===== config.mk =====
export PLATFORM = ihp-sg13g2
export DESIGN_NAME = axis_video_packer
export DESIGN_NICKNAME = d
export VERILOG_FILES = /design/src/rtl/axis_video_packer.sv
export SDC_FILE = /design/constraint.sdc
export NUM_CORES = 1
export LEC_CHECK = 0
export ABC_AREA = 1
export BUFFER_PORTS_ARGS = -buffer_cell sg13g2_buf_2
export CAP_MARGIN = 20
export CORE_ASPECT_RATIO = 1.75
export CORE_MARGIN = 17
export CORE_UTILIZATION = 61
export DETAILED_ROUTE_END_ITERATION = 6
export GPL_ROUTABILITY_DRIVEN = 0
export GPL_TIMING_DRIVEN = 0
export PLACE_DENSITY = 0.88
export SLEW_MARGIN = 20
export SYNTH_ARGS = -nofsm -noshare
export SYNTH_HDL_FRONTEND = slang
export SYNTH_SLANG_ARGS = --single-unit

===== constraint.sdc =====
create_clock -name pixel_clk -period 3.22 [get_ports pixel_clk]
set_input_delay 0.161 -clock pixel_clk [delete_from_list [all_inputs] [get_ports pixel_clk]]
set_output_delay 0.161 -clock pixel_clk [all_outputs]
set_load 0.02 [all_outputs]

===== src/rtl/axis_video_packer.sv =====
// axis_video_packer: turns the raster pixel stream (x, y, video_on, RGB444) into
// an AXI4-Stream RGB888 master with tuser = start of frame and tlast = end of line.
// A small FIFO absorbs short tready stalls; a resync FSM guarantees that only whole
// frames starting with tuser are emitted after reset or after an overflow.
module axis_video_packer #(
  parameter int unsigned H_VISIBLE  = 640,
  parameter int unsigned V_VISIBLE  = 480,
  parameter int unsigned FIFO_DEPTH = 4   // power of two, >= 2
) (
  input  logic                        pixel_clk,
  input  logic                        reset,
  input  logic                        video_on,
  input  logic [9:0]                  pixel_x,
  input  logic [9:0]                  pixel_y,
  input  logic [11:0]                 rgb_in,
  output logic [23:0]                 m_axis_tdata,
  output logic                        m_axis_tvalid,
  output logic                        m_axis_tuser,
  output logic                        m_axis_tlast,
  input  logic                        m_axis_tready,
  output logic                        overflow,
  output logic [15:0]                 drop_count,
  output logic [$clog2(FIFO_DEPTH):0] fifo_level
);

  localparam int unsigned PTR_W = $clog2(FIFO_DEPTH);
  localparam int unsigned LVL_W = PTR_W + 1;

  localparam logic [9:0]       H_LIM    = 10'(H_VISIBLE);
  localparam logic [9:0]       V_LIM    = 10'(V_VISIBLE);
  localparam logic [9:0]       H_LAST   = 10'(H_VISIBLE - 1);
  localparam logic [LVL_W-1:0] LVL_FULL = LVL_W'(FIFO_DEPTH);
  localparam logic [15:0]      DROP_MAX = 16'hFFFF;

  // One FIFO entry: sideband flags travel with the pixel data.
  typedef struct packed {
    logic        tuser;
    logic        tlast;
    logic [23:0] tdata;
  } beat_t;

  typedef enum logic [1:0] {
    ST_WAIT_SOF = 2'd0,
    ST_STREAM   = 2'd1,
    ST_RESYNC   = 2'd2
  } state_t;

  state_t             r_state;
  state_t             w_state_nxt;

  beat_t              r_mem [FIFO_DEPTH];
  logic [PTR_W-1:0]   r_wr_ptr;
  logic [PTR_W-1:0]   r_rd_ptr;
  logic [LVL_W-1:0]   r_count;
  logic               r_overflow;
  logic [15:0]        r_drop_count;

  logic               w_qual;
  logic               w_sof;
  beat_t              w_entry;
  logic               w_full;
  logic               w_pop;
  logic               w_space;
  logic               w_push;
  logic               w_drop;

  // Pixel qualification and RGB444 -> RGB888 expansion, packed as {R8, B8, G8}.
  always_comb begin
    w_qual        = video_on && (pixel_x < H_LIM) && (pixel_y < V_LIM);
    w_sof         = (pixel_x == 10'd0) && (pixel_y == 10'd0);
    w_entry.tuser = w_sof;
    w_entry.tlast = (pixel_x == H_LAST);
    w_entry.tdata = {rgb_in[11:8], rgb_in[11:8],
                     rgb_in[3:0],  rgb_in[3:0],
                     rgb_in[7:4],  rgb_in[7:4]};
  end

  // FIFO status; a pop frees a slot in the same cycle, so full+pop still accepts.
  always_comb begin
    w_full  = (r_count == LVL_FULL);
    w_pop   = (r_count != '0) && m_axis_tready;
    w_space = !w_full || w_pop;
  end

  // Frame resync FSM: state register.
  always_ff @(posedge pixel_clk) begin
    if (reset) begin
      r_state <= ST_WAIT_SOF;
    end else begin
      r_state <= w_state_nxt;
    end
  end

  // Frame resync FSM: next state, push and drop decisions.
  always_comb begin
    w_state_nxt = r_state;
    w_push      = 1'b0;
    w_drop      = 1'b0;
    case (r_state)
      // Both wait for a fresh frame start; they differ only in how they were entered.
      ST_WAIT_SOF,
      ST_RESYNC: begin
        if (w_qual && w_sof && w_space) begin
          w_push      = 1'b1;
          w_state_nxt = ST_STREAM;
        end
      end
      ST_STREAM: begin
        if (w_qual) begin
          if (w_space) begin
            w_push = 1'b1;
          end else begin
            w_drop      = 1'b1;
            w_state_nxt = ST_RESYNC;
          end
        end
      end
      default: begin
        w_state_nxt = ST_WAIT_SOF;
      end
    endcase
  end

  // FIFO storage and pointers; reset also abandons any beat in flight.
  always_ff @(posedge pixel_clk) begin
    if (reset) begin
      for (int i = 0; i < int'(FIFO_DEPTH); i++) begin
        r_mem[i] <= '0;
      end
      r_wr_ptr <= '0;
      r_rd_ptr <= '0;
      r_count  <= '0;
    end else begin
      if (w_push) begin
        r_mem[r_wr_ptr] <= w_entry;
        r_wr_ptr        <= r_wr_ptr + PTR_W'(1);
      end
      if (w_pop) begin
        r_rd_ptr <= r_rd_ptr + PTR_W'(1);
      end
      case ({w_push, w_pop})
        2'b10:   r_count <= r_count + LVL_W'(1);
        2'b01:   r_count <= r_count - LVL_W'(1);
        default: r_count <= r_count;
      endcase
    end
  end

  // Sticky overflow flag and saturating count of aborted frames.
  always_ff @(posedge pixel_clk) begin
    if (reset) begin
      r_overflow   <= 1'b0;
      r_drop_count <= '0;
    end else if (w_drop) begin
      r_overflow <= 1'b1;
      if (r_drop_count != DROP_MAX) begin
        r_drop_count <= r_drop_count + 16'd1;
      end
    end
  end

  // Head of FIFO drives the stream; it only changes on a pop, so it holds while stalled.
  assign m_axis_tvalid = (r_count != '0);
  assign m_axis_tdata  = r_mem[r_rd_ptr].tdata;
  assign m_axis_tuser  = r_mem[r_rd_ptr].tuser;
  assign m_axis_tlast  = r_mem[r_rd_ptr].tlast;
  assign overflow      = r_overflow;
  assign drop_count    = r_drop_count;
  assign fifo_level    = r_count;

endmodule


# Word-level counts from Yosys, hierarchy flattened

Memory sizes are Yosys's and may differ from the RTL's. A register that Yosys moved wholly into a read port is not among the register bits.
Index checks and enable logic that the tools add are counted.

Reductions and logical operators: 17
Muxes and demuxes: 22
Order comparisons: 2
Add/subtract/negate cells: 5
Equality and inequality tests: 10

Operators with widths:

| kind                    | count |
|---|---|
| $mux W26                | 1 |
| $reduce_or A26 Y1       | 1 |
| $logic_not A10 Y1       | 2 |
| $add A16 B1 Y16 const B | 1 |
| $ne A16 B16 Y1 const B  | 1 |
| $mux W1                 | 12 |
| $mux W2                 | 6 |
| $eq A10 B10 Y1 const B  | 1 |
| $lt A10 B10 Y1 const B  | 1 |
| $lt A10 B9 Y1 const B   | 1 |
| $logic_and A1 B1 Y1     | 6 |
| $ne A2 B2 Y1 const B    | 3 |
| $pmux W3 S2             | 1 |
| $add A2 B1 Y2 const B   | 2 |
| $eq A2 B1 Y1 const B    | 2 |
| $eq A2 B2 Y1 const B    | 2 |
| $pmux W2 S2             | 1 |
| $add A3 B1 Y3 const B   | 1 |
| $eq A3 B3 Y1 const B    | 1 |
| $reduce_and A3 Y1       | 1 |
| $reduce_bool A3 Y1      | 1 |
| $sub A3 B1 Y3 const B   | 1 |
| $logic_not A2 Y1        | 1 |
| $pmux W1 S2             | 1 |
| other kinds (5)         | 5 |

Bits of input ports: 36
Bits in writable memories: 104
Memories kept: 1
Register bits after elaboration: 26
Output and inout bits: 47

Memory list:

| memory | depth | bits a word | rd ports | clocked after memory_dff | write ports | RTL line | RTL |
|---|---|---|---|---|---|---|---|
| r_mem  | 4     | 26          | 1        | 1                        | 4           | 51       | `beat_t r_mem [FIFO_DEPTH];` |

# Logic depth before layout (Yosys ltp)

Word-level depth: 12
Depth in mapped cells: 13
Gate-level depth less buffers: 12

# Least setup slack after synthesis

Ideal clock, no wire load.

Path kind: register to register
From: register r_drop_count[2], in the netlist drop_count[2]
To: register r_drop_count[11], in the netlist drop_count[11]
Arrival: 1.557 ns
Stages on the path, launching flop included: 12
Buffers on the path: 2
Data required time: 3.093 ns
Setup slack: 1.536 ns
Path through: dfrbpq_1 inv_16 nor3_2 nand4_1 nor3_2 nand3_1 nor3_2 nand3_1 buf_4 buf_16 nand3_1 a21oi_2

Cells in the longest elaborated chain, start to end: 2
Elaborated cells between the ends (all ways): 3
Classes of those cells: 1 x add/sub; 1 x eq/ne; 1 x reduce/logical

RTL lines:

| what                                                                    | RTL line | RTL |
|---|---|---|
| from (decl)                                                             | 56       | `logic [15:0] r_drop_count;` |
| from (signal assigned)                                                  | 157      | `r_drop_count <= r_drop_count + 16'd1;` |
| parallel branches: the longest is 2 deep, another holds $add A16 B1 Y16 | -        |  |

Several ways; the timed one is not identified.
A chain may end at the register's enable or synchronous reset.

# Final worst setup path

From: register r_drop_count[2], in the netlist drop_count[2]
To: register r_drop_count[12], in the netlist drop_count[12]

Same word-level chain as after synthesis.

==> run summary <==
Outcome: finished with violations
Failing checks: max-fanout violations
Max-Cap Viols: 0
Initial antenna violation count: 0
Slew margin rel.: 88.9%
Setup crit start: drop_count[2]
Worst path required time: 3390 ps
Total GRT Usage: 11.4%
GRT overflow: 0
Total Wirelength: 17700 um
Worst hold path type: primary input to flip-flop
# Taps: 0
Clock-pin slew on the worst setup and hold paths: 30 ps
Drt pass-1 iters: 7
Yosys reg bits: 84
DP Worst Slack: 861 ps
First-pass GRT wire length: 28100 um
I/O pin total: 83
Clk_skew: 7.97 ps
Synth Warn #: 1
CTS sink cnt: 84
DR WL/cell: 23.7 um
Final hold violations: 0
Final setup vio count: 0
Starting Density: 63.4%
Clk Latency, worst-skew pair: 300 ps
Cell Area, Synth: 0.00808 mm^2
DP HPWL: 13900 um
Slew @ Worst Pin: 277 ps
Worst vdd ir: 3420 uV
Min Tclk post-route: 2380 ps
Die footprint: 0.0225 mm^2
Setup TNS: 0 ps
Metal4 routed WL: 1600 um
Hold buffer count at CTS: 0
Crit path max fanout: 8
Drt drc: 0
Post-DRT Antenna Nets: 0
Area delta synth->final: 28.5%
Hold depth: 3
Row count: 39
Clock Tree Buf Depth: 2
Max-slew violations: 0
Leakage: 214 nW
Num CTS Buffers: 17
Clk root buf: buf_8
Hold Path Origin: rgb_in[8]
DIE HEIGHT: 186 um
Tcrit/Tclk final: 74.1%
Unrepaired setup endpoints after global routing: false
Fin nets: 774
Vias in the first global route: 4183
Htree depth: 4
CTS tree: done
Worst Setup Start Kind: flip-flop
Largest net degree at the start of global routing: 17
N_diodes: 0
Core Area: 0.0127 mm^2
CP Capture Type: flip-flop
IO buf count: 81
Post-CTS setup buffers: 0
P per Cell Area: 277 mW/mm^2
Max-fanout violation count: 1
Yosys cell types: 29
DRT iter0 DRCs: 326
Fraction of layout cells with a size suffix above 1: 17.6%
Chip Width: 121 um
Max Clk Rate: 0.419 GHz
WS Path Type: flip-flop to flip-flop
Setup WS post-layout: 835 ps
Worst R2R Path Depth: 13
Arr. time, crit path: 2560 ps
Post-synthesis average cell area: 15.1 um^2
Register area share after synthesis: 50.9%
Post-cts repair resize count: 0
Vias: 4215
Wire length on Metal2: 10600 um
Critical R2R Launch: drop_count[2]
Vias per cell: 5.64
Metal3 wire length: 5430 um
Fillers: 526
Synth Instances: 534
Prevailing post-synth register cell: dfrbpq_1
-- state kept, by name (all words and copies together), names as in the netlist, named ones only --
name and count:
overflow 1, r_wr_ptr 2, r_mem 56, fifo_level 3
r_state 2, r_rd_ptr 2, drop_count 16
-- cell families (layout without fill, tap and decap cells) --
group | count (synthesis) | in the layout | synth area share (%)
other cells | 1 | 84 | 0.0898
buf+inv | 107 | 238 | 9.59
mux | 14 | 14 | 3.14
flops | 84 | 84 | 50.9
simple gates | 210 | 210 | 21.4
xor+xnor | 9 | 9 | 1.62
compound gates | 109 | 109 | 13.3
-- cells in the mapped netlist, types with 2 or more instances --
| master | number | share of area [%] |
|---|---|---|
| nand4_1 | 8 | 1.1 |
| nor4_1 | 3 | 0.40 |
| nand3_1 | 18 | 2.0 |
| nor3_2 | 4 | 0.81 |
| nor2_1 | 25 | 2.2 |
| mux2_1 | 14 | 3.1 |
| a21oi_1 | 38 | 4.3 |
| buf_2 | 9 | 1.0 |
| dfrbpq_1 | 84 | 51 |
| nand2_2 | 3 | 0.40 |
| buf_4 | 3 | 0.54 |
| nor2b_1 | 23 | 2.6 |
| buf_1 | 25 | 2.2 |
| nand2b_1 | 2 | 0.22 |
| a21oi_2 | 10 | 1.8 |
| inv_1 | 67 | 4.5 |
| a22oi_1 | 14 | 1.9 |
| nor3_1 | 11 | 1.2 |
| nand2_1 | 110 | 9.9 |
| o21ai_1 | 46 | 5.2 |
| xnor2_1 | 9 | 1.6 |
-- stage by stage --
stage / hold WS [ps] / total power (W) / cells / utilization (%) / cell area, um^2
2_1_floorplan: 260 / 0.00165 / 617 / - / 8680
3_3_place_gp: 282 / 0.00176 / 698 / 73.9 / 9420
3_5_place_dp: 286 / 0.00179 / 719 / 75.1 / 9570
4_1_cts: 24.1 / 0.00288 / 748 / 81.5 / 10400
5_1_grt: 19.5 / 0.00296 / 748 / 81.5 / 10400
6_report: 47.7 / 0.00288 / 748 / 81.5 / 10400
-- layer usage --
layer   vias up  GRT usage, %  share of wire, %
Metal1     2127             -                 -
Metal3      213          12.8                31
Metal4        5         0.841               9.0
Metal2     1870          34.4                60
Metal5        -             0              0.16
-- final cells by class --
cell class	count	area, um^2	area share (%)
clock inverters	12	65.3	0.629
multi-input cells	342	3180	30.6
inverters	68	399	3.84
clock buffers	17	749	7.22
tie cells	84	610	5.87
plain buffers	39	376	3.62
flip-flops and latches	84	4120	39.6
repair buffers	102	887	8.54
-- cells in the final DEF, fill, tap and decap left out --
cell type,count
a22oi_1,14
a21oi_2,10
buf_2,90
nor3_2,4
a21oi_1,38
inv_16,1
a21o_1,1
inv_1,79
mux2_1,14
nor2b_1,23
nor4_1,3
nor2_1,25
buf_8,2
tiehi,84
nand4_1,8
buf_4,3
or4_1,1
buf_16,17
nor2_2,1
nand2_2,3
nand2_1,110
xnor2_1,9
nand2b_1,2
nor2b_2,1
o21ai_1,46
nor3_1,11
nand3_1,18
dfrbpq_1,84
buf_1,46
-- report_power, final --
group	switching, W	internal, W
Combinational	0.000215	0.000107
Sequential	0.0000118	0.00145
Clock	0.000342	0.000754
-- critical path, stage by stage, from the launching register on --
cell and delay [ps]:
dfrbpq_1 300, inv_16 50, nor3_2 120, nand4_1 240, nor3_2 220, nand3_1 230, nor3_2 150, nand3_1 160
buf_4 120, buf_1 180, buf_16 130, buf_1 180, nand3_1 110, a21oi_2 70
-- path summary, 6_finish.rpt --
kind / end / slack, ps
worst max-delay path: drop_count[12] / 840
worst max register to register: drop_count[12] / 840
worst min register to register: drop_count[8] / 290
worst min-delay path: r_mem[0][20] / 50
(Power assumes the default switching activity.)
